## config.mk

```make
export PLATFORM = asap7
export DESIGN_NAME = alu_packet_deserializer
export DESIGN_NICKNAME = d
export VERILOG_FILES = /design/src/rtl/alu_packet_deserializer_pkg.sv /design/src/rtl/serial_shift_register.sv /design/src/rtl/alu_packet_deserializer.sv
export SDC_FILE = /design/constraint.sdc
export NUM_CORES = 1
export LEC_CHECK = 0
export ABC_AREA = 1
export BUFFER_PORTS_ARGS = -buffer_cell BUFx4_ASAP7_75t_R
export CORE_MARGIN = 0.5
export CORE_UTILIZATION = 56
export CORNER = WC
export DETAILED_ROUTE_END_ITERATION = 8
export PLACE_DENSITY = 0.86
export SYNTH_ARGS = -nofsm -noshare
export SYNTH_HDL_FRONTEND = slang
export SYNTH_SLANG_ARGS = --single-unit
export TNS_END_PERCENT = 10
```

## constraint.sdc

```tcl
# times in ps, capacitances in fF
create_clock -name clock_i -period 550 [get_ports clock_i]
set_input_delay 82.5 -clock clock_i [delete_from_list [all_inputs] [get_ports clock_i]]
set_output_delay 82.5 -clock clock_i [all_outputs]
set_load 5 [all_outputs]
```

## src/rtl/alu_packet_deserializer_pkg.sv

```systemverilog
// ---------------------------------------------------------------------------
// alu_packet_deserializer_pkg
//  Shared types for the ALU side of the mini serial processor link.
//  Holds the ALU operation codes, the packet layout that the deserializer
//  assembles, the frame width derived from it, and the receiver state type.
//  Packet layout (MSB..LSB): {op_2[31:0], op_1[31:0], op_code[2:0]}.
//  op_code sits in the least significant bits, so it is the first field on
//  the wire.
// ---------------------------------------------------------------------------
package alu_packet_deserializer_pkg;

   typedef enum logic [2:0] {
      ADD = 3'h0,
      SUB = 3'h1,
      XOR = 3'h2,
      MUL = 3'h3,
      SHL = 3'h4,
      SHR = 3'h5,
      LW  = 3'h6,
      SW  = 3'h7
   } Operation;

   typedef struct packed {
      logic [31:0] op_2;
      logic [31:0] op_1;
      Operation    op_code;
   } AluPacket;

   localparam int ALU_PACKET_WIDTH = $bits(AluPacket);
   localparam int ALU_COUNT_WIDTH  = $clog2(ALU_PACKET_WIDTH + 1);

   typedef enum logic [1:0] {
      RX_IDLE,
      RX_RECV,
      RX_FULL
   } AluRxState;

endpackage

```

## src/rtl/serial_shift_register.sv

```systemverilog
// ---------------------------------------------------------------------------
// serial_shift_register
//  Right-shifting serial-to-parallel register. Each shift inserts bit_in at
//  the MSB, so after WIDTH shifts the first bit received sits in bit 0.
//  Reusable by any of the link receivers (ALU, MUL, shifter packets).
//
// Ports
//  clock_i     in   1      rising-edge clock
//  reset_i     in   1      asynchronous active-high reset, clears contents
//  shift_en_i  in   1      shift bit_in_i in this cycle
//  clear_i     in   1      zero the register; combined with shift_en_i the
//                          new bit lands in a cleared register
//  bit_in_i    in   1      serial data bit
//  data_o      out  WIDTH  current register contents
// ---------------------------------------------------------------------------
module serial_shift_register #(
   parameter int WIDTH = 8
) (
   input  logic             clock_i,
   input  logic             reset_i,
   input  logic             shift_en_i,
   input  logic             clear_i,
   input  logic             bit_in_i,
   output logic [WIDTH-1:0] data_o
);

   logic [WIDTH-1:0] data_q;
   logic [WIDTH-1:0] data_d;
   logic [WIDTH-1:0] base;

   always_comb begin
      base   = clear_i ? '0 : data_q;
      data_d = base;
      if (shift_en_i) begin
         data_d = {bit_in_i, base[WIDTH-1:1]};
      end
   end

   always_ff @(posedge clock_i or posedge reset_i) begin
      if (reset_i) begin
         data_q <= '0;
      end else begin
         data_q <= data_d;
      end
   end

   assign data_o = data_q;

endmodule

```

## src/rtl/alu_packet_deserializer.sv

```systemverilog
// ---------------------------------------------------------------------------
// alu_packet_deserializer
//  ALU-side receiver of the mini serial processor link. Collects one framed
//  serial stream (op_code first, every field LSB first) into an AluPacket and
//  hands it to the ALU with a valid/ready handshake. The link is held off
//  (rx_ready_o low) while a completed packet waits to be consumed.
//
// Ports
//  clock_i         in   1             rising-edge clock
//  reset_i         in   1             asynchronous active-high reset
//  rx_bit_i        in   1             serial data bit
//  rx_valid_i      in   1             rx_bit_i valid; taken when rx_ready_o=1
//  rx_sof_i        in   1             marks the first bit of a frame
//  rx_ready_o      out  1             receiver can take a bit
//  packet_out_o    out  PACKET_WIDTH  assembled packet, stable while valid
//  packet_valid_o  out  1             packet_out_o holds a complete frame
//  packet_ready_i  in   1             ALU takes the packet
//  frame_error_o   out  1             one-cycle pulse per framing violation
//
// state   | meaning
// --------+-----------------------------------------------------------------
// RX_IDLE | waiting for a start-of-frame bit; stray bits flag an error
// RX_RECV | frame in progress, bit_count_q bits already captured
// RX_FULL | complete packet presented to the ALU, link back-pressured
// ---------------------------------------------------------------------------
module alu_packet_deserializer
   import alu_packet_deserializer_pkg::*;
#(
   parameter int PACKET_WIDTH = ALU_PACKET_WIDTH
) (
   input  logic                    clock_i,
   input  logic                    reset_i,
   input  logic                    rx_bit_i,
   input  logic                    rx_valid_i,
   input  logic                    rx_sof_i,
   output logic                    rx_ready_o,
   output logic [PACKET_WIDTH-1:0] packet_out_o,
   output logic                    packet_valid_o,
   input  logic                    packet_ready_i,
   output logic                    frame_error_o
);

   localparam int CW = $clog2(PACKET_WIDTH + 1);
   localparam logic [CW-1:0] LAST_BIT = CW'(PACKET_WIDTH - 1);

   AluRxState         state_q;
   AluRxState         state_d;
   logic [CW-1:0]     bit_count_q;
   logic [CW-1:0]     bit_count_d;
   logic              frame_error_q;
   logic              frame_error_d;
   logic              shift_en;
   logic              sr_clear;
   logic              accept;
   logic [PACKET_WIDTH-1:0] sr_data;

   assign rx_ready_o = (state_q != RX_FULL);
   assign accept     = rx_valid_i && rx_ready_o;

   always_comb begin
      state_d       = state_q;
      bit_count_d   = bit_count_q;
      frame_error_d = 1'b0;
      shift_en      = 1'b0;
      sr_clear      = 1'b0;
      unique case (state_q)
         RX_IDLE: begin
            if (accept) begin
               if (rx_sof_i) begin
                  shift_en    = 1'b1;
                  sr_clear    = 1'b1;
                  bit_count_d = CW'(1);
                  state_d     = RX_RECV;
               end else begin
                  frame_error_d = 1'b1;
               end
            end
         end
         RX_RECV: begin
            if (accept) begin
               shift_en = 1'b1;
               if (rx_sof_i) begin
                  // New frame starts over the partial one; the sof bit is
                  // kept as bit 0 of the restarted frame.
                  frame_error_d = 1'b1;
                  sr_clear      = 1'b1;
                  bit_count_d   = CW'(1);
               end else if (bit_count_q == LAST_BIT) begin
                  bit_count_d = '0;
                  state_d     = RX_FULL;
               end else begin
                  bit_count_d = bit_count_q + CW'(1);
               end
            end
         end
         RX_FULL: begin
            if (packet_ready_i) begin
               state_d = RX_IDLE;
            end
         end
         default: begin
            state_d     = RX_IDLE;
            bit_count_d = '0;
         end
      endcase
   end

   always_ff @(posedge clock_i or posedge reset_i) begin
      if (reset_i) begin
         state_q       <= RX_IDLE;
         bit_count_q   <= '0;
         frame_error_q <= 1'b0;
      end else begin
         state_q       <= state_d;
         bit_count_q   <= bit_count_d;
         frame_error_q <= frame_error_d;
      end
   end

   // The shift register does not move in RX_FULL, so its contents serve
   // directly as the held packet.
   serial_shift_register #(
      .WIDTH(PACKET_WIDTH)
   ) u_sr (
      .clock_i    (clock_i),
      .reset_i    (reset_i),
      .shift_en_i (shift_en),
      .clear_i    (sr_clear),
      .bit_in_i   (rx_bit_i),
      .data_o     (sr_data)
   );

   assign packet_out_o   = sr_data;
   assign packet_valid_o = (state_q == RX_FULL);
   assign frame_error_o  = frame_error_q;

endmodule

```

==> metrics.md, run 1 <==
| Metric | Value |
|---|---|
| First DRT Iteration DRCs | 148 |
| Final hold vios | 0 |
| Min-Delay Path Class | in2reg |
| Post_cts resized | 0 |
| Pwr dens | 4150 mW/mm^2 |
| Area growth, synth to finish | 13.6% |
| Total Routing Usage GR | 9.33% |
| Distinct cells, synth | 25 |
| IO Port Bufs | 75 |
| Initial Util | 57.2% |
| Routed Antenna Nets | 0 |
| Critical path's largest stage delay | 145 ps |
| Finished Layout Cells | 533 |
| Clock latency on the worst-skew pair | 97 ps |
| Seq/Total Area, Yosys | 53.5% |
| Drt wl/cell | 1.60 microns |
| Worst rel slew slack | 24.4% |
| Crit path kind | reg2reg |
| Status | finished clean |
| Cell taking the most area after synthesis | DFFASRHQNx1 |
| LEAKAGE | 709 nW |
| CP Capture Type | register |
| Vias in the first global route | 3166 |
| Design area | 62.0 sq um |
| Max-slew violations | 0 |
| Clk buf depth | 2 |
| Die H | 10.9 microns |
| R2R setup slack | 82 ps |
| Final #Nets | 464 |
| Worst-path clk slew | 53 ps |
| First-pass GRT wire length | 1460 microns |
| Unrepaired setup endpoints after global routing | no |
| Vias post-DR | 3471 |
| Setup TNS Final | 0 ps |
| Peak VDD IR | 2.09 mV |
| N_diodes | 0 |
| Worst setup SP type | register |
| Netlist Area Pre-Place | 54.6 sq um |
| Power Total | 0.258 mW |
| Gp weighted congestion | 0.514 |
| DRC | 0 |
| WL final | 855 microns |
| Critical Path AT | 536 ps |
| DP Wirelength | 603 microns |
| Slowest stage cell, crit path | DFFASRHQNx1 |
| CTS tree | done |
| Dpl cell area | 60.6 sq um |
| Fmax | 2.13 GHz |
| Final Critical Period | 468 ps |
| Clk root buf | BUFx2 |
| Syn_area_per_cell | 0.146 sq um |
| Cells after Synth | 374 |
| Post-Place Cells | 519 |
| Critical-path cell list | NAND2x2, NOR2x2, INVx3, AO32x1 |
| YS warnings | 1 |
| Crit-path max FO | 67 |
| Total die area | 118 sq um |
| # setup viols final | 0 |
| FILL cells | 500 |
| Slew @ Worst Pin | 242 ps |
| Via density | 6.51 |
| Worst Path Required | 617 ps |
| Hold_buf cts | 0 |
| Core area | 95.5 sq um |
| Clock Skew | 9.34 ps |
| Num Clock Sinks | 77 |
| Num rows | 36 |
| Largest net degree at the start of global routing | 68 |
| H-tree levels | 3 |
| Drt first pass iters | 4 |
| Fin crit share | 85.2% |
| Postcts setup bufs | 0 |
| Fraction of layout cells with a size suffix above 1 | 22.3% |
| Post-synth top area share | 53.5% |
| #FFs+latches synth | 77 |
| Total CTS buffers | 9 |
| Synth top area cells | DFFASRHQNx1, AO32x1, INVx1 |
| GR Overflow Total | 0 |
| IO Count | 76 |
| Die W | 10.9 microns |
| Max-Cap Viols | 0 |
## registers in the layout, indices dropped and copies added, names as in the netlist
| name | count |
|---|---|
| bit_count_q | 7 |
| frame_error_o | 1 |
| state_q | 2 |
| u_sr.data_o | 67 |
## metal layers
layer,GRT usage [%],vias to the layer above,routed length [microns]
M6,0,0,0
M2,21.5,1848,264
M4,3.58,49,122
M1,-,1263,-
M5,3.09,0,31
M7,0,-,0
M3,18.0,311,436
## stage by stage
stage                     setup slack, ps  utilization (%)  hold slack, ps
final                                81.5             64.9            20.9
after global routing                 60.1             64.9            11.0
after CTS                            80.1             64.9            18.3
after detailed placement             99.4             63.4             102
after global placement                112             63.4            99.1
after floorplan                       113                -            93.1
## power breakdown
group / internal (mW) / switching (mW)
Sequential: 0.0849 / 0.00903
Combinational: 0.0246 / 0.0643
Clock: 0.0323 / 0.0420
## cell type report
class                           count  area [sq um]  share of cell area [%]
Tap cell                           72          2.10                    3.39
Tie cell                           77          3.37                    5.43
Clock buffer                       12          1.27                    2.05
Clock inverter                      2         0.175                   0.282
Timing Repair Buffer               76          7.80                    12.6
Sequential cell                    77          29.2                    47.1
Inverter                           84          3.85                    6.21
Multi-Input combinational cell    133          14.3                    23.0
## worst max-delay path, delay by kind of cell, from the launching register on
kind | cells | cell delay (ps)
and+or+nand+nor | 2 | 116
AOI/OAI and AO/OA | 1 | 65
DFF | 1 | 145
buffers and inverters | 1 | 96
## placed cells by master (no fill, tap or decap)
cell	n
TIEHIx1	77
BUFx4	75
AND2x4	1
AO21x1	12
AND3x1	10
NAND2x1	14
INVx3	3
NOR3x1	2
BUFx6f	1
AO32x1	58
INVx4	4
OAI21x1	4
OR2x2	1
DFFASRHQNx1	77
AOI21x1	6
OAI22x1	1
BUFx2	9
NAND3x1	2
NAND2x2	2
NOR2x2	2
INVx1	79
BUFx10	3
OA21x2	1
NOR2x1	16
AND2x2	1
## cell usage after synthesis (all sizes together)
cell type	instances
AND2	2
BUF	79
DFFASRHQN	77
NAND2	16
AND3	10
AO21	12
AOI21	6
OAI21	4
NAND3	2
TIEHI	1
OA21	1
NOR3	2
NOR2	18
AO32	58
OR2	1
OAI22	1
INV	84
## cells by family (layout without fill, tap and decap cells)
kind of cell    count (synthesis)  count (layout)  share of synthesized area, %
compound gates                 82              82                          16.9
flops                          77              77                          53.5
other cells                     1              77                        0.0801
simple gates                   51              51                          9.24
buf+inv                       163             174                          20.3
## worst paths after layout
path / end / cells past startpoint / startpoint
max: u_sr.data_o[20] / 4 / state_q[1]
min: u_sr.data_o[66] / 2 / rx_bit_i
max reg2reg: u_sr.data_o[20] / 4 / state_q[1]
min reg2reg: u_sr.data_o[11] / 2 / u_sr.data_o[12]
max in group asynchronous: u_sr.data_o[18] / 3 / reset_i
min in group asynchronous: u_sr.data_o[35] / 2 / reset_i
Note: power is estimated with default switching activity, not from simulation.
==> run 2, diff against run 1 <==
Settings changed: CORE_MARGIN 0.5 to not set.
==> metrics.md, run 2 (synthesized netlist as in run 1, its figures left out) <==
| Metric | Value |
|---|---|
| Post-Route Utilization | 64.8% (-0.14 points) |
| Postcts setup bufs | 0 (unchanged) |
| Drt first pass iters | 4 (unchanged) |
| Critical-path cell list | NAND2x2, NOR2x2, INVx3, AO32x1 |
| Peak VDD IR | 1.47 mV (-30%) |
| CTS tree | done |
| Fraction of layout cells with a size suffix above 1 | 22.7% (+0.34 points) |
| LEAKAGE | 704 nW (-0.70%) |
| Most common cell after layout, fill and taps aside | INVx1 |
| Status | finished clean |
| Unrepaired setup endpoints after global routing | no |
| Gp weighted congestion | 0.510 (-0.66%) |
| Max FFs per register | 67 (unchanged) |
| # setup viols final | 0 (unchanged) |
| Hold_buf cts | 0 (unchanged) |
| Clock Skew | 9.60 ps (+0.254 ps) |
| Final Critical Period | 473 ps (+4.73 ps) |
| Vias in the first global route | 3227 (+1.9%) |
| Critical path's largest stage delay | 144 ps (about the same) |
| Clk root buf | BUFx2 |
| Total Routing Usage GR | 7.93% (-1.4 points) |
| Routed Antenna Nets | 0 (unchanged) |
| First DRT Iteration DRCs | 195 (+32%) |
| Power Total | 0.251 mW (-2.4%) |
| IO Port Bufs | 75 (unchanged) |
| Reg2Reg Depth | 4 (unchanged) |
| Worst Hold End | u_sr.data_o[66] |
| HP Start | rx_bit_i |
| H-tree levels | 3 (unchanged) |
| Pwr dens | 4060 mW/mm^2 (-2.2%) |
| Max-slew violations | 0 (unchanged) |
| FILL cells | 494 (-1.2%) |
| Final hold vios | 0 (unchanged) |
| Worst setup SP type | register |
| Final #Nets | 464 (unchanged) |
| N_diodes | 0 (unchanged) |
| Fmax | 2.11 GHz (-1.0%) |
| Multi-input combinational cell area | 14.3 sq um (unchanged) |
| Core area | 95.5 sq um (unchanged) |
| IO Count | 76 (unchanged) |
| Largest net degree at the start of global routing | 68 (unchanged) |
| Post_cts resized | 0 (unchanged) |
| Clock latency on the worst-skew pair | 97 ps (about the same) |
| Worst-path clk slew | 54 ps (about the same) |
| R2R setup slack | 77 ps (-5 ps) |
| WHS | 20.4 ps (-0.466 ps) |
| Worst Path Required | 616 ps (about the same) |
| Critical Path AT | 539 ps (+3 ps) |
| WL final | 894 microns (+4.6%) |
| Num rows | 36 (unchanged) |
| Hold path cells | 2 (unchanged) |
| CP Capture Type | register |
| Dpl cell area | 60.6 sq um (unchanged) |
| Wire length on M2 | 293 microns (+11%) |
| Drt wl/cell | 1.67 microns (+4.2%) |
| Vias post-DR | 3483 (+0.35%) |
| Design area | 61.9 sq um (-0.21%) |
| Slowest stage cell, crit path | DFFASRHQNx1 |
| DP Wirelength | 638 microns (+5.8%) |
| R2R Path End | u_sr.data_o[10] |
| Most frequent cells in the layout | INVx1, DFFASRHQNx1, TIEHIx1, BUFx4, AO32x1 |
| Total CTS buffers | 9 (unchanged) |
| Bufs and invs on worst path | 1 (unchanged) |
| Reg area | 29.2 sq um (unchanged) |
| First-pass GRT wire length | 1470 microns (+0.96%) |
| Die H | 11.9 microns (+9.2%) |
| Clk buf depth | 2 (unchanged) |
| M4 wire length | 121 microns (-0.82%) |
| Crit path kind | reg2reg |
| DRC | 0 (unchanged) |
| Area growth, synth to finish | 13.4% |
| Worst rel slew slack | 33.4% (+8.9 points) |
| Fin crit share | 86.0% (+0.86 points) |
| CP top delay family | flip-flops |
| Initial Util | 57.2% (unchanged) |
| Min-Delay Path Class | in2reg |
| Num Clock Sinks | 77 (unchanged) |
| Via density | 6.51 (about the same) |
| Setup TNS Final | 0 ps (unchanged) |
| Crit-path max FO | 67 (unchanged) |
| WL M3 | 447 microns (+2.5%) |
| Slew @ Worst Pin | 213 ps (-28.5 ps) |
| Die W | 11.9 microns (+9.2%) |
| Max-Cap Viols | 0 (unchanged) |
| GR Overflow Total | 0 (unchanged) |
| RR Startpoint | state_q[1] |
| Total die area | 141 sq um (+19%) |
==> run 2: changes by cell type in the layout (fill, tap and decap cells not counted) <==
| cell | change |
|---|---|
| BUFx10 | -2 |
| INVx3 | +2 |
| INVx4 | -1 |
| BUFx2 | +3 |
==> run 2: worst max path at each step <==
stage                     startpoint               to  slack (ps)  cells after the start
after floorplan              reset_i   bit_count_q[0]         113                      1
after global placement    state_q[1]  u_sr.data_o[57]         112                      4
after detailed placement  state_q[1]  u_sr.data_o[10]          98                      4
after CTS                 state_q[0]       rx_ready_o          80                      4
after global routing      state_q[1]  u_sr.data_o[10]          62                      4
final                     state_q[1]  u_sr.data_o[10]          77                      4
==> run 2: routing by layer <==
| layer | track usage (%) | up-vias | share of wire, % |
|---|---|---|---|
| M1 | - | 1265 | - |
| M2 | 18.0 | 1901 | 33 |
| M3 | 15.5 | 271 | 50 |
| M4 | 3.17 | 46 | 14 |
| M5 | 2.53 | 0 | 3.7 |
| M6 | 0 | 0 | 0 |
| M7 | 0 | - | 0 |
==> run 2: per-stage QoR <==
step | setup slack (ps) | instances
global placement | 112 | 519
detailed placement | 97.6 | 519
global route | 62.0 | 535
floorplan | 113 | 450
CTS | 80.4 | 535
finish | 76.8 | 535
==> run 2: where the power goes <==
group	leakage [nW]	total (mW)	switching, mW	internal, mW
logic	544	0.0898	0.0648	0.0245
clock network	19.1	0.0676	0.0427	0.0249
registers	141	0.0940	0.00896	0.0849
total	704	0.251	0.116	0.134
==> run 2: final cells by class <==
cell class | count | share of cell area, %
clock buffer | 13 | 1.74
clock inverter | 3 | 0.377
inverter | 84 | 6.22
multi-input combinational | 133 | 23.1
sequential | 77 | 47.2
tap | 72 | 3.39
tie | 77 | 5.44
timing repair buffer | 76 | 12.6
==> run 3, diff against run 2 <==
Settings changed: ABC_AREA 1 to 0, CELL_PAD_IN_SITES_DETAIL_PLACEMENT set to 0, CELL_PAD_IN_SITES_GLOBAL_PLACEMENT set to 2, CORE_UTILIZATION 56 to 38.
==> metrics.md, run 3 <==
| Metric | Value |
|---|---|
| LEAKAGE | 773 nW (+9.9%) |
| Top-count cell post-synth | DFFASRHQNx1 |
| H-tree levels | 3 (unchanged) |
| Setup TNS Final | 0 ps (unchanged) |
| First DRT Iteration DRCs | 90 (-54%) |
| Via density | 6.08 (-6.6%) |
| Worst Path Required | 468 ps (-148 ps) |
| Cell taking the most area after synthesis | DFFASRHQNx1 |
| Worst rel slew slack | 24.5% (-8.9 points) |
| Total die area | 179 sq um (+27%) |
| Drt wl/cell | 1.65 microns (-1.1%) |
| Seq/Total Area, Yosys | 59.2% (+5.7 points) |
| Final #Nets | 447 (-3.7%) |
| Die H | 13.4 microns (+13%) |
| Status | finished clean |
| Post-synth top flop | DFFASRHQNx1 |
| Max-Cap Viols | 0 (unchanged) |
| Min-Delay Path Class | in2reg |
| Critical Path AT | 379 ps (-160 ps) |
| Cells after Synth | 296 (-21%) |
| CTS tree | done |
| Final Critical Period | 462 ps (-11.4 ps) |
| Max FFs per register | 67 (unchanged) |
| CP endpoint | packet_valid_o |
| Fin crit share | 84.0% (-2.1 points) |
| WL M3 | 394 microns (-12%) |
| Fin worst setup slack | 88.2 ps (+11.4 ps) |
| Reg2Reg Depth | 4 (unchanged) |
| Wire length on M2 | 372 microns (+27%) |
| Largest net degree at the start of global routing | 46 (-32%) |
| Syn_area_per_cell | 0.167 sq um (+14%) |
| Vias post-DR | 3212 (-7.8%) |
| Fraction of layout cells with a size suffix above 1 | 24.7% (+2.0 points) |
| # setup viols final | 0 (unchanged) |
| Commonest cells in the netlist | DFFASRHQNx1, INVx1, OAI22x1 |
| Area growth, synth to finish | 28.0% |
| Initial Util | 39.3% (-18 points) |
| Postcts setup bufs | 0 (unchanged) |
| Total Routing Usage GR | 6.21% (-1.7 points) |
| GR Overflow Total | 0 (unchanged) |
| Slowest stage cell, crit path | DFFASRHQNx1 |
| Synth top area cells | DFFASRHQNx1, OAI22x1, INVx1 |
| R2R setup slack | 96 ps (+19 ps) |
| Dpl cell area | 61.2 sq um (+0.99%) |
| Worst Setup SP | state_q[0] |
| Total CTS buffers | 9 (unchanged) |
| Post-synth ARST share | 100% (unchanged) |
| Post-Route Utilization | 50.3% (-15 points) |
| IO Count | 76 (unchanged) |
| Core area | 126 sq um (+31%) |
| Num Clock Sinks | 77 (unchanged) |
| IO Port Bufs | 75 (unchanged) |
| Pwr dens | 3000 mW/mm^2 (-26%) |
| Critical path's largest stage delay | 134 ps (-10 ps) |
| Clock Skew | 6.66 ps (-2.94 ps) |
| Crit path kind | reg2out |
| Unrepaired setup endpoints after global routing | no |
| YS warnings | 1 (unchanged) |
| Clk root buf | BUFx4 |
| Most common cell after layout, fill and taps aside | BUFx4 |
| Die W | 13.4 microns (+13%) |
| Critical-path cell list | INVx1, OR2x2, INVx1, BUFx4 |
| Routed Antenna Nets | 0 (unchanged) |
| Post-synth top area share | 59.2% (+5.7 points) |
| Crit-path max FO | 8 (-88%) |
| Drt first pass iters | 2 (-2) |
| Worst setup SP type | register |
| Most used cell, CP | INVx1 |
| CP Capture Type | primary output |
| Design area | 63.1 sq um (+2.0%) |
| #FFs+latches synth | 77 (unchanged) |
| N_diodes | 0 (unchanged) |
| Most frequent cells in the layout | BUFx4, DFFASRHQNx1, TIEHIx1, INVx1, OAI22x1 |
| M4 wire length | 73 microns (-40%) |
| Fmax | 2.17 GHz (+2.5%) |
| Vias in the first global route | 2995 (-7.2%) |
| Peak VDD IR | 1.11 mV (-24%) |
| First-pass GRT wire length | 1440 microns (-2.0%) |
| DRC | 0 (unchanged) |
| Distinct cells, synth | 24 (-4.0%) |
| Clk buf depth | 2 (unchanged) |
| R2R Path End | u_sr.data_o[23] |
| Slew @ Worst Pin | 242 ps (+28.5 ps) |
| RR Startpoint | state_q[1] |
| Worst-path clk slew | 36 ps (-18 ps) |
| DP Wirelength | 614 microns (-3.7%) |
| Pre-CTS WS | 106 ps (+8.53 ps) |
| WL final | 873 microns (-2.3%) |
| Final hold vios | 0 (unchanged) |
| Max-slew violations | 0 (unchanged) |
| Num rows | 41 (+14%) |
| Clock latency on the worst-skew pair | 92 ps (-6 ps) |
| Netlist Area Pre-Place | 49.3 sq um (-9.7%) |
| Gp weighted congestion | 0.516 (+1.0%) |
-- run 3: cell count changes after synthesis, sizes merged, moves of 6 or more --
cell,delta
AND3,-6
AO32,-57
BUF,-56
INV,-9
NAND2,-12
NOR2,-16
OAI21,+9
OAI22,+58
OR3,+11
-- run 3: worst max-delay path, delay by kind of cell (launching register included) --
kind / cells / cell delay, ps
DFF: 1 / 134
buffers and inverters: 3 / 107
and+or+nand+nor: 1 / 46
-- run 3: metal layers --
| layer | share of wire (%) | GRT usage, % | up-vias |
|---|---|---|---|
| M1 | - | - | 1181 |
| M2 | 43 | 15.4 | 1817 |
| M3 | 45 | 10.8 | 171 |
| M4 | 8.4 | 2.30 | 43 |
| M5 | 3.8 | 2.40 | 0 |
| M6 | 0 | 0 | 0 |
| M7 | 0 | 0 | - |
-- run 3: power breakdown --
group / switching, mW / leakage (nW) / total (mW) / internal (mW)
registers: 0.00277 / 142 / 0.0784 / 0.0754
clock network: 0.0445 / 32.5 / 0.0880 / 0.0435
logic: 0.0162 / 599 / 0.0229 / 0.00611
-- run 3: area by class of cell --
class / count / area (sq um)
Clock buffer: 12 / 1.53
Clock inverter: 4 / 0.321
Fill cell: 692 / 62.4
Inverter: 75 / 3.31
Multi-Input combinational cell: 120 / 14.8
Sequential cell: 77 / 29.2
Tap cell: 82 / 2.39
Tie cell: 77 / 3.37
Timing Repair Buffer: 81 / 8.24
-- run 3: repair_timing --
action	CTS	global route
hold buffers	0	1
resized for setup	0	0
hold endpoints to repair	0	1
-- run 3: kinds of logic after synthesis --
kind of cell	after synthesis	synth area share, %
and+or+nand+nor	29	5.20
AOI/OAI and AO/OA	90	24.4
DFF	77	59.2
other	1	0.0887
buffers and inverters	98	10.8
xor gates and xnor gates	1	0.325
-- run 3: worst min-delay path by stage --
stage	from	to	slack, ps	cells after the start
6_report	packet_ready_i	state_q[1]	25	3
3_5_place_dp	u_sr.data_o[66]	u_sr.data_o[65]	83	1
2_1_floorplan	packet_ready_i	state_q[1]	75	1
3_3_place_gp	u_sr.data_o[66]	u_sr.data_o[65]	83	1
5_1_grt	packet_ready_i	state_q[1]	19	3
4_1_cts	packet_ready_i	state_q[1]	1	2
-- run 3: through the flow --
stage                     hold slack (ps)  power, mW  cells
after floorplan                      74.5      0.101    372
after global placement               82.5      0.103    511
after detailed placement             83.1      0.103    511
after CTS                            1.28      0.191    527
after global routing                 19.0      0.197    528
final                                25.3      0.189    528
